--- src/rtl/usb_link_ctrl_pkg.sv ---
// rtl/usb_link_ctrl_pkg.sv - shared types and 24 MHz cycle defaults for the USB link controller
package usb_link_ctrl_pkg;

    typedef enum logic [1:0] {
        SE0 = 2'b00,
        J   = 2'b01,
        K   = 2'b10,
        SE1 = 2'b11
    } d_port_t;

    typedef enum logic [2:0] {
        ACTIVE    = 3'd0,
        BUS_RESET = 3'd1,
        SUSPENDED = 3'd2,
        RESUMING  = 3'd3,
        WAKEUP    = 3'd4
    } link_state_t;

    localparam int unsigned SE0_CNT_W  = 8;
    localparam int unsigned IDLE_CNT_W = 17;

    localparam int unsigned RESET_CYCLES_DEF      = 60;
    localparam int unsigned SUSPEND_CYCLES_DEF    = 72000;
    localparam int unsigned WAKE_WAIT_CYCLES_DEF  = 120000;
    localparam int unsigned WAKE_DRIVE_CYCLES_DEF = 48000;

endpackage

--- src/rtl/usb_run_counter.sv ---
// rtl/usb_run_counter.sv - saturating run-length counter with increment and clear
module usb_run_counter #(
    parameter int unsigned WIDTH = 8
) (
    input  logic             clk,
    input  logic             reset_i,
    input  logic             inc,
    input  logic             clr,
    output logic [WIDTH-1:0] value
);

    logic [WIDTH-1:0] value_q;
    logic [WIDTH-1:0] value_d;

    always_comb begin
        value_d = value_q;
        if (clr) begin
            value_d = '0;
        end else if (inc && (value_q != {WIDTH{1'b1}})) begin
            value_d = value_q + WIDTH'(1);
        end
    end

    always_ff @(posedge clk) begin
        if (reset_i) begin
            value_q <= '0;
        end else begin
            value_q <= value_d;
        end
    end

    assign value = value_q;

endmodule

--- src/rtl/usb_link_ctrl.sv ---
// rtl/usb_link_ctrl.sv - full-speed device bus-state controller: reset, suspend, resume, remote wakeup
module usb_link_ctrl
    import usb_link_ctrl_pkg::*;
#(
    parameter int unsigned RESET_CYCLES      = RESET_CYCLES_DEF,
    parameter int unsigned SUSPEND_CYCLES    = SUSPEND_CYCLES_DEF,
    parameter int unsigned WAKE_WAIT_CYCLES  = WAKE_WAIT_CYCLES_DEF,
    parameter int unsigned WAKE_DRIVE_CYCLES = WAKE_DRIVE_CYCLES_DEF
) (
    input  logic        clk,
    input  logic        reset_i,
    input  d_port_t     line_state,
    input  logic        remote_wake_en,
    input  logic        wake_req,
    output logic        usb_reset_o,
    output logic        suspend_o,
    output logic        resume_o,
    output logic        drive_k_o,
    output link_state_t state_o
);

    localparam logic [SE0_CNT_W-1:0]  RESET_LAST   = SE0_CNT_W'(RESET_CYCLES - 1);
    localparam logic [IDLE_CNT_W-1:0] SUSPEND_LAST = IDLE_CNT_W'(SUSPEND_CYCLES - 1);
    localparam logic [IDLE_CNT_W-1:0] WAIT_LAST    = IDLE_CNT_W'(WAKE_WAIT_CYCLES - 1);
    localparam logic [IDLE_CNT_W-1:0] DRIVE_LAST   = IDLE_CNT_W'(WAKE_DRIVE_CYCLES - 1);

    link_state_t state_q, state_d;
    logic        wake_pending_q, wake_pending_d;
    logic        suspend_q, suspend_d;
    logic        resume_q, resume_d;
    logic        drive_k_q, drive_k_d;

    logic [SE0_CNT_W-1:0]  se0_cnt;
    logic [IDLE_CNT_W-1:0] idle_cnt;
    logic                  se0_inc, se0_clr;
    logic                  idle_inc, idle_clr;
    logic                  reset_hit;
    logic                  wake_go;

    // Our own K drive must not be mistaken for line activity, so SE0 counting is frozen in WAKEUP.
    assign se0_inc   = (line_state == SE0) && (state_q != WAKEUP);
    assign se0_clr   = !se0_inc;
    assign reset_hit = (se0_cnt == RESET_LAST) && (line_state == SE0);
    assign wake_go   = (wake_pending_q || wake_req) && remote_wake_en && (idle_cnt >= WAIT_LAST);

    always_comb begin
        state_d = state_q;
        case (state_q)
            ACTIVE: begin
                if (reset_hit) begin
                    state_d = BUS_RESET;
                end else if ((line_state == J) && (idle_cnt == SUSPEND_LAST)) begin
                    state_d = SUSPENDED;
                end
            end
            BUS_RESET: begin
                if (line_state != SE0) state_d = ACTIVE;
            end
            SUSPENDED: begin
                if (reset_hit) begin
                    state_d = BUS_RESET;
                end else if (line_state == K) begin
                    state_d = RESUMING;
                end else if (wake_go) begin
                    state_d = WAKEUP;
                end
            end
            WAKEUP: begin
                if (idle_cnt == DRIVE_LAST) state_d = RESUMING;
            end
            RESUMING: begin
                if ((line_state == SE0) || (line_state == J)) state_d = ACTIVE;
            end
            default: state_d = ACTIVE;
        endcase
    end

    always_comb begin
        idle_inc = 1'b0;
        case (state_q)
            ACTIVE:    idle_inc = (line_state == J);
            SUSPENDED: idle_inc = 1'b1;
            WAKEUP:    idle_inc = 1'b1;
            default:   idle_inc = 1'b0;
        endcase
        idle_clr = (state_d != state_q) || !idle_inc;
    end

    always_comb begin
        wake_pending_d = 1'b0;
        if ((state_q == SUSPENDED) && (state_d == SUSPENDED)) begin
            wake_pending_d = wake_pending_q || (wake_req && remote_wake_en);
        end
        suspend_d = (state_d == SUSPENDED);
        drive_k_d = (state_d == WAKEUP);
        resume_d  = (state_q == RESUMING) && (state_d == ACTIVE);
    end

    always_ff @(posedge clk) begin
        if (reset_i) begin
            state_q        <= ACTIVE;
            wake_pending_q <= 1'b0;
            suspend_q      <= 1'b0;
            resume_q       <= 1'b0;
            drive_k_q      <= 1'b0;
        end else begin
            state_q        <= state_d;
            wake_pending_q <= wake_pending_d;
            suspend_q      <= suspend_d;
            resume_q       <= resume_d;
            drive_k_q      <= drive_k_d;
        end
    end

    usb_run_counter #(.WIDTH(SE0_CNT_W)) u_se0_cnt (
        .clk     (clk),
        .reset_i (reset_i),
        .inc     (se0_inc),
        .clr     (se0_clr),
        .value   (se0_cnt)
    );

    usb_run_counter #(.WIDTH(IDLE_CNT_W)) u_idle_cnt (
        .clk     (clk),
        .reset_i (reset_i),
        .inc     (idle_inc),
        .clr     (idle_clr),
        .value   (idle_cnt)
    );

    assign usb_reset_o = reset_i || (state_q == BUS_RESET);
    assign suspend_o   = suspend_q;
    assign resume_o    = resume_q;
    assign drive_k_o   = drive_k_q;
    assign state_o     = state_q;

endmodule

--- config.mk ---
export PLATFORM = ihp-sg13g2
export DESIGN_NAME = usb_link_ctrl
export DESIGN_NICKNAME = d
export VERILOG_FILES = /design/src/rtl/usb_link_ctrl_pkg.sv /design/src/rtl/usb_run_counter.sv /design/src/rtl/usb_link_ctrl.sv
export SDC_FILE = /design/constraint.sdc
export NUM_CORES = 1
export LEC_CHECK = 0
export BUFFER_PORTS_ARGS = -buffer_cell sg13g2_buf_2
export CAP_MARGIN = 40
export CELL_PAD_IN_SITES_DETAIL_PLACEMENT = 2
export CELL_PAD_IN_SITES_GLOBAL_PLACEMENT = 2
export CORE_MARGIN = 20
export CORE_UTILIZATION = 40
export DETAILED_ROUTE_END_ITERATION = 12
export PLACE_DENSITY = 0.86
export SLEW_MARGIN = 20
export SYNTH_ARGS = -nofsm -noshare
export SYNTH_HDL_FRONTEND = slang
export SYNTH_HIERARCHICAL = 1
export SYNTH_SLANG_ARGS = --single-unit
--- constraint.sdc ---
create_clock -name clk -period 1.5 [get_ports clk]
set_input_delay 0 -clock clk [delete_from_list [all_inputs] [get_ports clk]]
set_output_delay 0 -clock clk [all_outputs]
set_load 0.05 [all_outputs]
==> impl_metrics.sql, run 1 <==
INSERT INTO impl_metrics (metric_group, metric, value, unit) VALUES
('status', 'run_status', 'finished, final reports clean', ''),
('clock_network', 'ctsRootBufferMaster', 'sg13g2_buf_4', ''),
('route', 'drc', '0', ''),
('timing', 'fmax', '0.7051', 'GHz'),
('placement', 'place_inst', '294', ''),
('route', 'initialDrtViolationCount', '114', ''),
('worst_setup_path', 'slowest_delay', '0.20', 'ns'),
('floorplanning', 'die_footprint', '17960', 'µm²'),
('timing', 'max_slew_margin', '89.78', '%'),
('worst_setup_path', 'crit_path_max_fanout', '4', ''),
('final_layout', 'fillerInstances', '581', ''),
('placement', 'detailedPlacementHpwl', '5710', 'µm'),
('worst_setup_path', 'cp_num_buf_inv', '1', ''),
('final_layout', 'diodes', '0', ''),
('global_routing', 'first_global_vias', '1995', ''),
('timing', 'worstMarginPinSlew', '0.2561', 'ns'),
('timing', 'tns', '0', 'ns'),
('route', 'routed_vias_inst', '5.902', ''),
('clock_network', 'cts_num_sinks', '31', ''),
('worst_setup_path', 'cp.arrival', '1.50', 'ns'),
('worst_setup_path', 'slowest_stage', 'sg13g2_dfrbpq_2', ''),
('worst_setup_path', 'critical_path.cell_chain', 'or2_1 > a21o_1 > a221oi_1 > nand2b_1 > a21oi_1 > or4_1 > or2_1 > buf_1 > nor3_1', ''),
('worst_setup_path', 'worst_path_dominant_cell_family', 'simple AND/OR/NAND/NOR gates', ''),
('global_routing', 'first_pass_grt_wire_length', '12230', 'µm'),
('route', 'wl_metal4', '121', 'µm'),
('route', 'detailroute.via_count', '1859', ''),
('floorplanning', 'die_h', '134.0', 'µm'),
('placement', 'place_area', '3954', 'µm²'),
('final_layout', 'finalNetCount', '317', ''),
('power', 'power.share.clock', '27.2', '%'),
('clock_network', 'cts_buffers', '9', ''),
('global_routing', 'grt_start_max_net_pins', '9', ''),
('clock_network', 'clk_transition_reported_paths', '0.04', 'ns'),
('power', 'power_leakage', '0.2680', 'µW'),
('synth', 'library_cell_occupying_the_most_area_in_the_post_synthesis_netlist', 'sg13g2_dfrbpq_1', ''),
('power', 'p_int', '1433', 'µW'),
('route', 'routed_wire_length_per_instance', '24.15', 'µm'),
('power', 'swShare', '17.15', '%'),
('worst_setup_path', 'most_frequent_cp_cell', 'sg13g2_or2_1', ''),
('placement', 'dpl_worst_slack', '0.04387', 'ns'),
('timing', 'final-setup-viol-count', '0', ''),
('timing', 'pins_over_their_fanout_limit', '0', ''),
('worst_setup_path', 'critical_path.startpoint_type', 'register', ''),
('synth', 'syn-mean-instance-area', '14.86', 'µm²'),
('final_layout', 'finalNonFillerCells', '315', ''),
('route', 'detail_route.wirelength.metal2', '4361', 'µm'),
('route', 'ant_nets', '0', ''),
('timing', 'final_period_minus_worst_setup_slack', '1.418', 'ns'),
('synth', 'post-synth-top-count-cell', 'sg13g2_dfrbpq_1', ''),
('floorplanning', 'die_width', '134.0', 'µm'),
('timing', 'fin_ws', '0.08180', 'ns'),
('synth', 'synth_top_area_share', '42.95', '%'),
('floorplanning', 'nWellTaps', '0', ''),
('global_routing', 'initial_antenna_violation_count', '0', ''),
('global_routing', 'groute.usage.overall', '6.082', '%'),
('synth', 'synth.yosys.seq_area_share', '42.95', '%'),
('power', 'combPwrFrac', '7.2', '%'),
('synth', 'syn-instance-count', '238', ''),
('timing', 'final-max-slew-violation-count', '0', ''),
('clock_network', 'cts_tree', 'done', ''),
('route', 'metal3RoutedLength', '3091', 'µm'),
('clock_network', 'cts_max_level', '3', ''),
('synth', 'ys.warnings.count', '5', ''),
('min_path', 'hp-class', 'in2reg', ''),
('final_layout', 'layout.cell_area.non_filler', '4235', 'µm²'),
('power', 'seqPwrFrac', '65.6', '%'),
('synth', 'synth-main-ff-cell', 'sg13g2_dfrbpq_1', ''),
('synth', 'synth_seq_cells', '31', ''),
('global_routing', 'overflow', '0', ''),
('synth', 'synthTopCellsByCount', '31 x sg13g2_dfrbpq_1, 28 x sg13g2_a21oi_1, 19 x sg13g2_o21ai_1', ''),
('route', 'drtPass1Iterations', '5', '');
==> metrics by stage <==
| step | util, % | hold slack [ns] |
|---|---|---|
| 5_1_grt | 49.87 | 0.09403 |
| 2_1_floorplan | - | 0.05278 |
| 3_3_place_gp | 46.56 | 0.1853 |
| 6_report | 49.87 | 0.08580 |
| 4_1_cts | 48.78 | 0.09258 |
| 3_5_place_dp | 46.56 | 0.1978 |
==> flip-flops by register name, summed over array words and instances (netlist names) <==
| register | count |
|---|---|
| drive_k_o | 1 |
| resume_o | 1 |
| state_o | 2 |
| suspend_o | 1 |
| u_idle_cnt/value | 17 |
| u_se0_cnt/value | 8 |
| wake_pending_q | 1 |
==> cell usage in the layout (no fill, tap or decap), drive strengths merged, types with 7 or more instances in the layout <==
master,count
and2,9
tiehi,31
nand3,12
buf,54
nand2b,13
nand4,11
nor4,10
inv,14
dfrbpq,31
nor2b,7
a21oi,29
nor2,17
nor3,17
nand2,9
o21ai,19
==> routing by layer <==
layer | GRT usage, % | vias up | part of all wire [%]
Metal5 | 0 | - | 0.45
Metal4 | 0 | 2 | 1.6
Metal3 | 8.928 | 26 | 41
Metal2 | 16.36 | 821 | 57
Metal1 | - | 1010 | -
==> cells by family after synthesis <==
logic type	share of synthesized area [%]
AOI/OAI and AO/OA	14.31
buffers and inverters	4.105
DFF	42.95
other	0.6157
and+or+nand+nor	38.02
==> worst register-to-register path, delay by kind of cell, from the launching register on <==
kind            cells  stage delay (ns)
buf+inv             1             0.08
compound gates      3             0.34
flops               1             0.20
simple gates        5             0.65
==> layout make-up <==
type / instances / area (µm²) / share of cell area [%]
flip-flops and latches: 31 / 1528 / 36.08
tie cells: 31 / 225.0 / 5.313
repair buffers: 41 / 355.6 / 8.398
clock inverters: 1 / 5.443 / 0.1285
clock buffers: 14 / 166.9 / 3.942
multi-input cells: 184 / 1883 / 44.47
inverters: 13 / 70.76 / 1.671
==> final timing paths <==
| check | start | to | slack [ns] | cells past startpoint |
|---|---|---|---|---|
| min reg2reg | u_se0_cnt/value[4] | u_se0_cnt/value[4] | 0.34 | 2 |
| max reg2reg | u_idle_cnt/value[9] | u_idle_cnt/value[14] | 0.08 | 9 |
| max | u_idle_cnt/value[9] | u_idle_cnt/value[14] | 0.08 | 9 |
| min | wake_req | wake_pending_q | 0.09 | 4 |
==> power groups by stage <==
stage / Sequential (µW) / Clock (µW) / Combinational [µW]
2_1_floorplan: 1160 / 0 / 61.0
3_3_place_gp: 1150 / 0 / 112
3_5_place_dp: 1150 / 0 / 115
4_1_cts: 1130 / 493 / 117
5_1_grt: 1130 / 528 / 138
6_report: 1130 / 471 / 124
==> what timing repair did <==
| item | CTS | global route |
|---|---|---|
| hold buffers | 1 | 0 |
| setup buffers | 0 | 5 |
| endpoints found under the hold margin | 1 | 0 |
| endpoints found under the setup margin | 0 | 17 |
| resized for setup | 0 | 10 |
Power figures use the tool's default switching activity.
==> run 2, diff against run 1 <==
--- a/config.mk
+++ b/config.mk
@@ -10,9 +10,9 @@
 export CELL_PAD_IN_SITES_DETAIL_PLACEMENT = 2
 export CELL_PAD_IN_SITES_GLOBAL_PLACEMENT = 2
 export CORE_MARGIN = 20
-export CORE_UTILIZATION = 40
+export CORE_UTILIZATION = 36
 export DETAILED_ROUTE_END_ITERATION = 12
-export PLACE_DENSITY = 0.86
+export PLACE_DENSITY_LB_ADDON = 0.1
 export SLEW_MARGIN = 20
 export SYNTH_ARGS = -nofsm -noshare
 export SYNTH_HDL_FRONTEND = slang
==> constraint.sdc (replaced) <==
create_clock -name clk -period 1.2 [get_ports clk]
set_input_delay 0 -clock clk [delete_from_list [all_inputs] [get_ports clk]]
set_output_delay 0 -clock clk [all_outputs]
set_load 0.05 [all_outputs]
==> run 2 against run 1 <==
Net effect:
- the run now ends with negative setup slack unresolved
- sequential share of layout area fell by 6.8 points
- first-iteration DRC count up 57%
- clock skew up 0.0027 ns
- combinational power rose by 90%
- setup slack lost 0.44 ns
- sequential cell count did not move
- cell count grew 27%
- fmax fell by 9.1%
- critical path depth grew 1
- non-clock buffer count increased by 83
- critical path type unchanged
- critical endpoint is now u_idle_cnt/value[3]
- largest cell class unchanged
- largest power group unchanged
==> impl_metrics.sql, run 2 (same netlist as run 1, synthesis figures left out) <==
INSERT INTO impl_metrics (metric_group, metric, value, unit) VALUES
('status', 'run_status', 'finished with violations', ''),
('status', 'violations', 'negative setup slack', ''),
('floorplanning', 'die_width', '139.1', 'µm'),
('timing', 'fin_ws', '-0.3605', 'ns'),
('clock_network', 'cts.path.max_buffers', '2', ''),
('clock_network', 'clk_transition_reported_paths', '0.05', 'ns'),
('min_path', 'hp-class', 'in2reg', ''),
('route', 'routed_vias_inst', '6.576', ''),
('clock_network', 'cts_num_sinks', '31', ''),
('timing', 'tns', '-7.512', 'ns'),
('min_path', 'hold_start', 'wake_req', ''),
('timing', 'fin_worst_skew', '0.008503', 'ns'),
('worst_setup_path', 'critPathKind', 'reg2reg', ''),
('power', 'power_leakage', '0.2808', 'µW'),
('global_routing', 'initial_antenna_violation_count', '0', ''),
('final_layout', 'largest_register_ffs', '17', ''),
('worst_setup_path', 'cp-end-kind', 'register', ''),
('timing', 'pins_over_their_fanout_limit', '0', ''),
('worst_setup_path', 'critical_path.reg2reg.endpoint', 'u_idle_cnt/value[3]', ''),
('global_routing', 'global_route.usage.metal4', '0', '%'),
('worst_setup_path', 'critical_path.startpoint_type', 'register', ''),
('timing', 'worstMarginPinSlew', '0.2727', 'ns'),
('route', 'drc', '0', ''),
('power', 'power.ir.vdd_worst', '10.50', 'mV'),
('worst_setup_path', 'setup.reg_to_reg.worst_slack', '-0.36', 'ns'),
('run', 'maxCapViolCount', '0', ''),
('route', 'detail_route.wirelength.metal2', '7638', 'µm'),
('global_routing', 'top_usage_layer', 'Metal2', ''),
('worst_setup_path', 'crit_path_max_fanout', '3', ''),
('final_layout', 'area.growth.synth_to_final', '47.56', '%'),
('floorplanning', 'starting_utilization_of_the_core_area', '37.84', '%'),
('route', 'routed_wl', '13420', 'µm'),
('placement', 'dpl_worst_slack', '-0.3969', 'ns'),
('placement', 'input_output_buffers', '12', ''),
('timing', 'fmax', '0.6408', 'GHz'),
('global_routing', 'grt_start_max_net_pins', '9', ''),
('route', 'routed_wire_length_per_instance', '33.64', 'µm'),
('clock_network', 'worst_skew_pair.late_latency', '0.23', 'ns'),
('min_path', 'hold_depth', '4', ''),
('worst_setup_path', 'regToRegStartpoint', 'u_idle_cnt/value[9]', ''),
('clock_network', 'cts_buffers', '9', ''),
('worst_setup_path', 'crit_required', '1.30', 'ns'),
('floorplanning', 'core_area', '9344', 'µm²'),
('global_routing', 'use_metal2', '23.93', '%'),
('worst_setup_path', 'worst_r2r_path_depth', '10', ''),
('route', 'drtPass1Iterations', '4', ''),
('global_routing', 'first_global_vias', '2603', ''),
('route', 'initialDrtViolationCount', '179', ''),
('power', 'total_power', '2297', 'µW'),
('final_layout', 'final_layout_size_suffix_gt1_share', '28.07', '%'),
('route', 'ant_nets', '0', ''),
('global_routing', 'overflow', '0', ''),
('timing', 'timing_hold_violations_final', '0', ''),
('timing', 'final_period_minus_worst_setup_slack', '1.560', 'ns'),
('global_routing', 'grt.metal3_usage', '11.54', '%'),
('floorplanning', 'nWellTaps', '0', ''),
('final_layout', 'finalNonFillerCells', '399', ''),
('global_routing', 'first_pass_grt_wire_length', '18230', 'µm'),
('global_routing', 'groute.usage.overall', '8.472', '%'),
('timing', 'worst_hold_slack', '0.05877', 'ns'),
('route', 'detailroute.via_count', '2624', ''),
('placement', 'place_inst', '364', ''),
('placement', 'globalplace.congestion', '0.4531', ''),
('timing', 'final.period_utilization', '130.0', '%'),
('clock_network', 'cts_tree', 'done', ''),
('power', 'power_per_cell_area', '440.2', 'nW/µm²'),
('floorplanning', 'io-pin-count', '13', ''),
('final_layout', 'finalNetCount', '400', ''),
('timing', 'grt_setup_unrepaired', 'yes', ''),
('clock_network', 'cts_max_level', '3', ''),
('worst_setup_path', 'cp.arrival', '1.66', 'ns'),
('timing', 'max_slew_margin', '89.12', '%'),
('final_layout', 'final_cell_mix', '87 x sg13g2_buf_1, 31 x sg13g2_tiehi, 29 x sg13g2_buf_2', ''),
('timing', 'final-setup-viol-count', '30', ''),
('route', 'wl_metal4', '779', 'µm'),
('final_layout', 'diodes', '0', ''),
('floorplanning', 'placementRows', '25', ''),
('clock_network', 'ctsRootBufferMaster', 'sg13g2_buf_4', ''),
('floorplanning', 'die_footprint', '19350', 'µm²'),
('route', 'metal3RoutedLength', '5004', 'µm'),
('placement', 'detailedPlacementHpwl', '7121', 'µm'),
('floorplanning', 'die_h', '139.1', 'µm'),
('final_layout', 'final_common_cell', 'sg13g2_buf_1', ''),
('timing', 'final-max-slew-violation-count', '0', ''),
('min_path', 'hold_path_end', 'wake_pending_q', '');
[run 2: changes by cell type in the layout (fill, tap and decap cells not counted), moves of 3 or more]
cell,change
sg13g2_buf_4,+3
sg13g2_nor2b_2,+3
sg13g2_buf_8,+8
sg13g2_a21oi_1,-11
sg13g2_nor2_2,+3
sg13g2_nor3_1,-12
sg13g2_buf_1,+58
sg13g2_nor3_2,+12
sg13g2_nor2b_1,-3
sg13g2_nor2_1,-3
sg13g2_a21oi_2,+11
sg13g2_buf_2,+15
[run 2: repair_timing]
item,in CTS,in global routing
hold buffers,1,0
endpoints found under the setup margin,28,31
pin swaps,8,26
hold endpoints to repair,4,0
setup buffers,7,14
gates resized for setup,27,31
[run 2: final cells by class]
type                       instances  area, µm²
clock buffer                      15      174.2
clock inverter                     1      5.443
fill                             600       4126
inverter                          13      78.02
multi-input combinational        184       2068
sequential                        31       1530
tie                               31      225.0
timing repair buffer             124       1138
[run 2: how the worst max path moves through the flow]
stage	depth (start not counted)	endpoint	slack, ns	startpoint
after floorplan	7	u_idle_cnt/value[15]	-0.20	state_o[1]
after global placement	9	u_idle_cnt/value[1]	-0.25	u_idle_cnt/value[9]
after detailed placement	9	u_idle_cnt/value[2]	-0.40	u_idle_cnt/value[9]
after CTS	10	u_idle_cnt/value[3]	-0.25	u_idle_cnt/value[9]
after global routing	11	u_idle_cnt/value[13]	-0.42	state_o[1]
final	10	u_idle_cnt/value[3]	-0.36	u_idle_cnt/value[9]
[run 2: power breakdown]
part           switching, µW  internal [µW]  total [µW]
Clock                    312            333         645
Combinational            139           96.1         236
Sequential              6.43           1410        1420
[run 2: routing by layer]
layer	vias to the layer above	part of all wire, %
Metal5	-	0
Metal4	0	5.8
Metal3	112	37
Metal2	1331	57
Metal1	1181	-
[run 2: per-stage QoR]
stage	instance area, µm²	utilization, %
6_report	5218	55.84
5_1_grt	5218	55.84
4_1_cts	4988	53.38
3_5_place_dp	4560	48.80
3_3_place_gp	4560	48.80
2_1_floorplan	3792	-
[run 2: critical path, cell delays in order (launching register included)]
cell	delay (ns)
sg13g2_dfrbpq_2	0.20
sg13g2_or2_1	0.12
sg13g2_a21o_1	0.14
sg13g2_a221oi_1	0.20
sg13g2_nand2b_1	0.13
sg13g2_a21oi_2	0.07
sg13g2_or4_1	0.19
sg13g2_nor2_2	0.12
sg13g2_buf_8	0.11
sg13g2_o21ai_1	0.07
sg13g2_a21oi_2	0.08
==> run 3, diff against run 2 <==
--- a/config.mk
+++ b/config.mk
@@ -10,9 +10,9 @@
 export CELL_PAD_IN_SITES_DETAIL_PLACEMENT = 2
 export CELL_PAD_IN_SITES_GLOBAL_PLACEMENT = 2
 export CORE_MARGIN = 20
-export CORE_UTILIZATION = 36
+export CORE_UTILIZATION = 40
 export DETAILED_ROUTE_END_ITERATION = 12
-export PLACE_DENSITY_LB_ADDON = 0.1
+export PLACE_DENSITY = 0.79
 export SLEW_MARGIN = 20
 export SYNTH_ARGS = -nofsm -noshare
 export SYNTH_HDL_FRONTEND = slang
==> constraint.sdc (replaced) <==
create_clock -name clk -period 1.5 [get_ports clk]
set_input_delay 0 -clock clk [delete_from_list [all_inputs] [get_ports clk]]
set_output_delay 0 -clock clk [all_outputs]
set_load 0.05 [all_outputs]
==> run 3 against run 2 <==
Net effect:
- the run now ends clean
- clock skew decreased by 0.0021 ns
- global-route usage decreased by 2.3 points
- combinational power decreased by 43%
- clock power decreased by 23%
- utilization decreased by 4.7 points
- fmax increased by 5.9%
- largest power group unchanged
==> impl_metrics.sql, run 3 (same netlist as run 1, synthesis figures left out) <==
INSERT INTO impl_metrics (metric_group, metric, value, unit) VALUES
('timing', 'worst_hold_slack', '0.04346', 'ns'),
('timing', 'grt_setup_unrepaired', 'yes', ''),
('final_layout', 'largest_register_ffs', '17', ''),
('worst_setup_path', 'critPathKind', 'reg2reg', ''),
('placement', 'input_output_buffers', '12', ''),
('timing', 'fmax', '0.6789', 'GHz'),
('worst_setup_path', 'critical_path.reg2reg.endpoint', 'u_idle_cnt/value[14]', ''),
('placement', 'detailedPlacementHpwl', '6053', 'µm'),
('global_routing', 'first_global_vias', '2070', ''),
('global_routing', 'groute.usage.overall', '6.197', '%'),
('placement', 'globalplace.congestion', '0.4531', ''),
('final_layout', 'post_layout_utilization_of_the_core', '51.15', '%'),
('route', 'drtPass1Iterations', '4', ''),
('worst_setup_path', 'worst_r2r_path_depth', '9', ''),
('route', 'drc', '0', ''),
('min_path', 'hold_depth', '4', ''),
('final_layout', 'area.growth.synth_to_final', '22.83', '%'),
('min_path', 'hold_start', 'wake_req', ''),
('placement', 'place_area', '4004', 'µm²'),
('final_layout', 'multi_input_comb_area', '1931', 'µm²'),
('final_layout', 'final_cell_mix', '32 x sg13g2_buf_1, 31 x sg13g2_tiehi, 26 x sg13g2_dfrbpq_1', ''),
('floorplanning', 'die_width', '134.0', 'µm'),
('power', 'power.ir.vdd_worst', '3.092', 'mV'),
('worst_setup_path', 'critical_path.startpoint_type', 'register', ''),
('route', 'ant_nets', '0', ''),
('route', 'initialDrtViolationCount', '90', ''),
('clock_network', 'worst_skew_pair.late_latency', '0.23', 'ns'),
('run', 'maxCapViolCount', '0', ''),
('timing', 'final.period_utilization', '98.20', '%'),
('final_layout', 'fillerInstances', '585', ''),
('clock_network', 'cts_buffers', '9', ''),
('timing', 'fin_ws', '0.02693', 'ns'),
('timing', 'fin_worst_skew', '0.006422', 'ns'),
('global_routing', 'initial_antenna_violation_count', '0', ''),
('clock_network', 'cts.path.max_buffers', '2', ''),
('global_routing', 'overflow', '0', ''),
('route', 'routed_wl', '7862', 'µm'),
('worst_setup_path', 'cp-end-kind', 'register', ''),
('timing', 'pins_over_their_fanout_limit', '0', ''),
('final_layout', 'ff_latch_area', '1528', 'µm²'),
('final_layout', 'final_layout_size_suffix_gt1_share', '18.69', '%'),
('timing', 'final_period_minus_worst_setup_slack', '1.473', 'ns'),
('clock_network', 'holdBufCountCts', '0', ''),
('final_layout', 'diodes', '0', ''),
('floorplanning', 'io-pin-count', '13', ''),
('clock_network', 'cts_max_level', '3', ''),
('floorplanning', 'core_area', '8491', 'µm²'),
('power', 'power_per_cell_area', '405.8', 'nW/µm²'),
('worst_setup_path', 'crit_path_max_fanout', '4', ''),
('timing', 'worstMarginPinSlew', '0.2712', 'ns'),
('placement', 'dpl_worst_slack', '-0.06780', 'ns'),
('worst_setup_path', 'crit_required', '1.60', 'ns'),
('min_path', 'hp-class', 'in2reg', ''),
('clock_network', 'clk_transition_reported_paths', '0.04', 'ns'),
('power', 'total_power', '1763', 'µW'),
('final_layout', 'final_common_cell', 'sg13g2_buf_1', ''),
('status', 'run_status', 'finished, final reports clean', ''),
('floorplanning', 'die_footprint', '17960', 'µm²'),
('worst_setup_path', 'cp.arrival', '1.57', 'ns'),
('timing', 'timing_hold_violations_final', '0', ''),
('min_path', 'hold_path_end', 'wake_pending_q', ''),
('final_layout', 'layout.cell_area.non_filler', '4344', 'µm²'),
('floorplanning', 'die_h', '134.0', 'µm'),
('route', 'routed_vias_inst', '5.969', ''),
('clock_network', 'ctsRootBufferMaster', 'sg13g2_buf_4', ''),
('clock_network', 'cts_num_sinks', '31', ''),
('final_layout', 'finalNetCount', '322', ''),
('timing', 'final-max-slew-violation-count', '0', ''),
('route', 'routed_wire_length_per_instance', '24.49', 'µm'),
('global_routing', 'grt_start_max_net_pins', '9', ''),
('timing', 'max_slew_margin', '89.18', '%'),
('floorplanning', 'nWellTaps', '0', ''),
('global_routing', 'first_pass_grt_wire_length', '12290', 'µm'),
('worst_setup_path', 'setup.reg_to_reg.worst_slack', '0.03', 'ns'),
('power', 'power_leakage', '0.2630', 'µW'),
('floorplanning', 'placementRows', '24', ''),
('clock_network', 'cts_tree', 'done', ''),
('route', 'detailroute.via_count', '1916', ''),
('timing', 'final-setup-viol-count', '0', ''),
('floorplanning', 'starting_utilization_of_the_core_area', '41.65', '%'),
('worst_setup_path', 'regToRegStartpoint', 'u_idle_cnt/value[8]', '');
run 3: cell types whose count changed in the layout (fill, tap and decap cells not counted), moves of 4 or more:
cell,change
sg13g2_nor3_2,-11
sg13g2_buf_8,-7
sg13g2_buf_2,-13
sg13g2_a21oi_2,-4
sg13g2_buf_1,-55
sg13g2_a21oi_1,+4
sg13g2_nor3_1,+11
run 3: worst max path at each step:
stage / endpoint / from / slack (ns)
after floorplan: u_idle_cnt/value[15] / state_o[0] / 0.01
after global placement: u_idle_cnt/value[5] / u_idle_cnt/value[9] / 0.008
after CTS: u_idle_cnt/value[8] / u_idle_cnt/value[8] / 0.007
final: u_idle_cnt/value[14] / u_idle_cnt/value[8] / 0.03
after global routing: u_idle_cnt/value[14] / u_idle_cnt/value[8] / -0.05
after detailed placement: u_idle_cnt/value[5] / u_idle_cnt/value[9] / -0.07
run 3: per-stage QoR:
| step | cells | TNS [ns] |
|---|---|---|
| detailed placement | 301 | -0.2717 |
| CTS | 320 | 0 |
| floorplan | 266 | 0 |
| global placement | 301 | 0 |
| global route | 321 | -0.1740 |
| finish | 321 | 0 |
run 3: area by class of cell:
class | count | share of cell area, %
clock buffer | 15 | 4.010
clock inverter | 1 | 0.1253
inverter | 13 | 1.629
multi-input combinational | 184 | 44.44
sequential | 31 | 35.17
tie | 31 | 5.180
timing repair buffer | 46 | 9.440
run 3: what timing repair did:
item,CTS,global route
setup buffers,3,1
gates resized for setup,4,17
pin swaps,2,2
gates cloned,0,0
endpoints found under the setup margin,9,17
run 3: worst max-delay path: stages, from the launching register on:
cell,delay [ns]
sg13g2_dfrbpq_2,0.20
sg13g2_or2_1,0.10
sg13g2_a21o_1,0.12
sg13g2_a221oi_1,0.18
sg13g2_nand2b_1,0.13
sg13g2_a21oi_2,0.06
sg13g2_or4_1,0.19
sg13g2_or2_2,0.18
sg13g2_buf_4,0.10
sg13g2_nor3_2,0.09
run 3: metal layers:
metal,routed length [µm],global-route usage (%)
Metal2,4217,15.74
Metal3,3542,9.786
Metal4,102,0
Metal5,0,0
run 3: power breakdown:
part	switching (µW)	internal, µW
Sequential	4.98	1130
Clock	229	266
Combinational	82.2	51.5
Total	316	1450
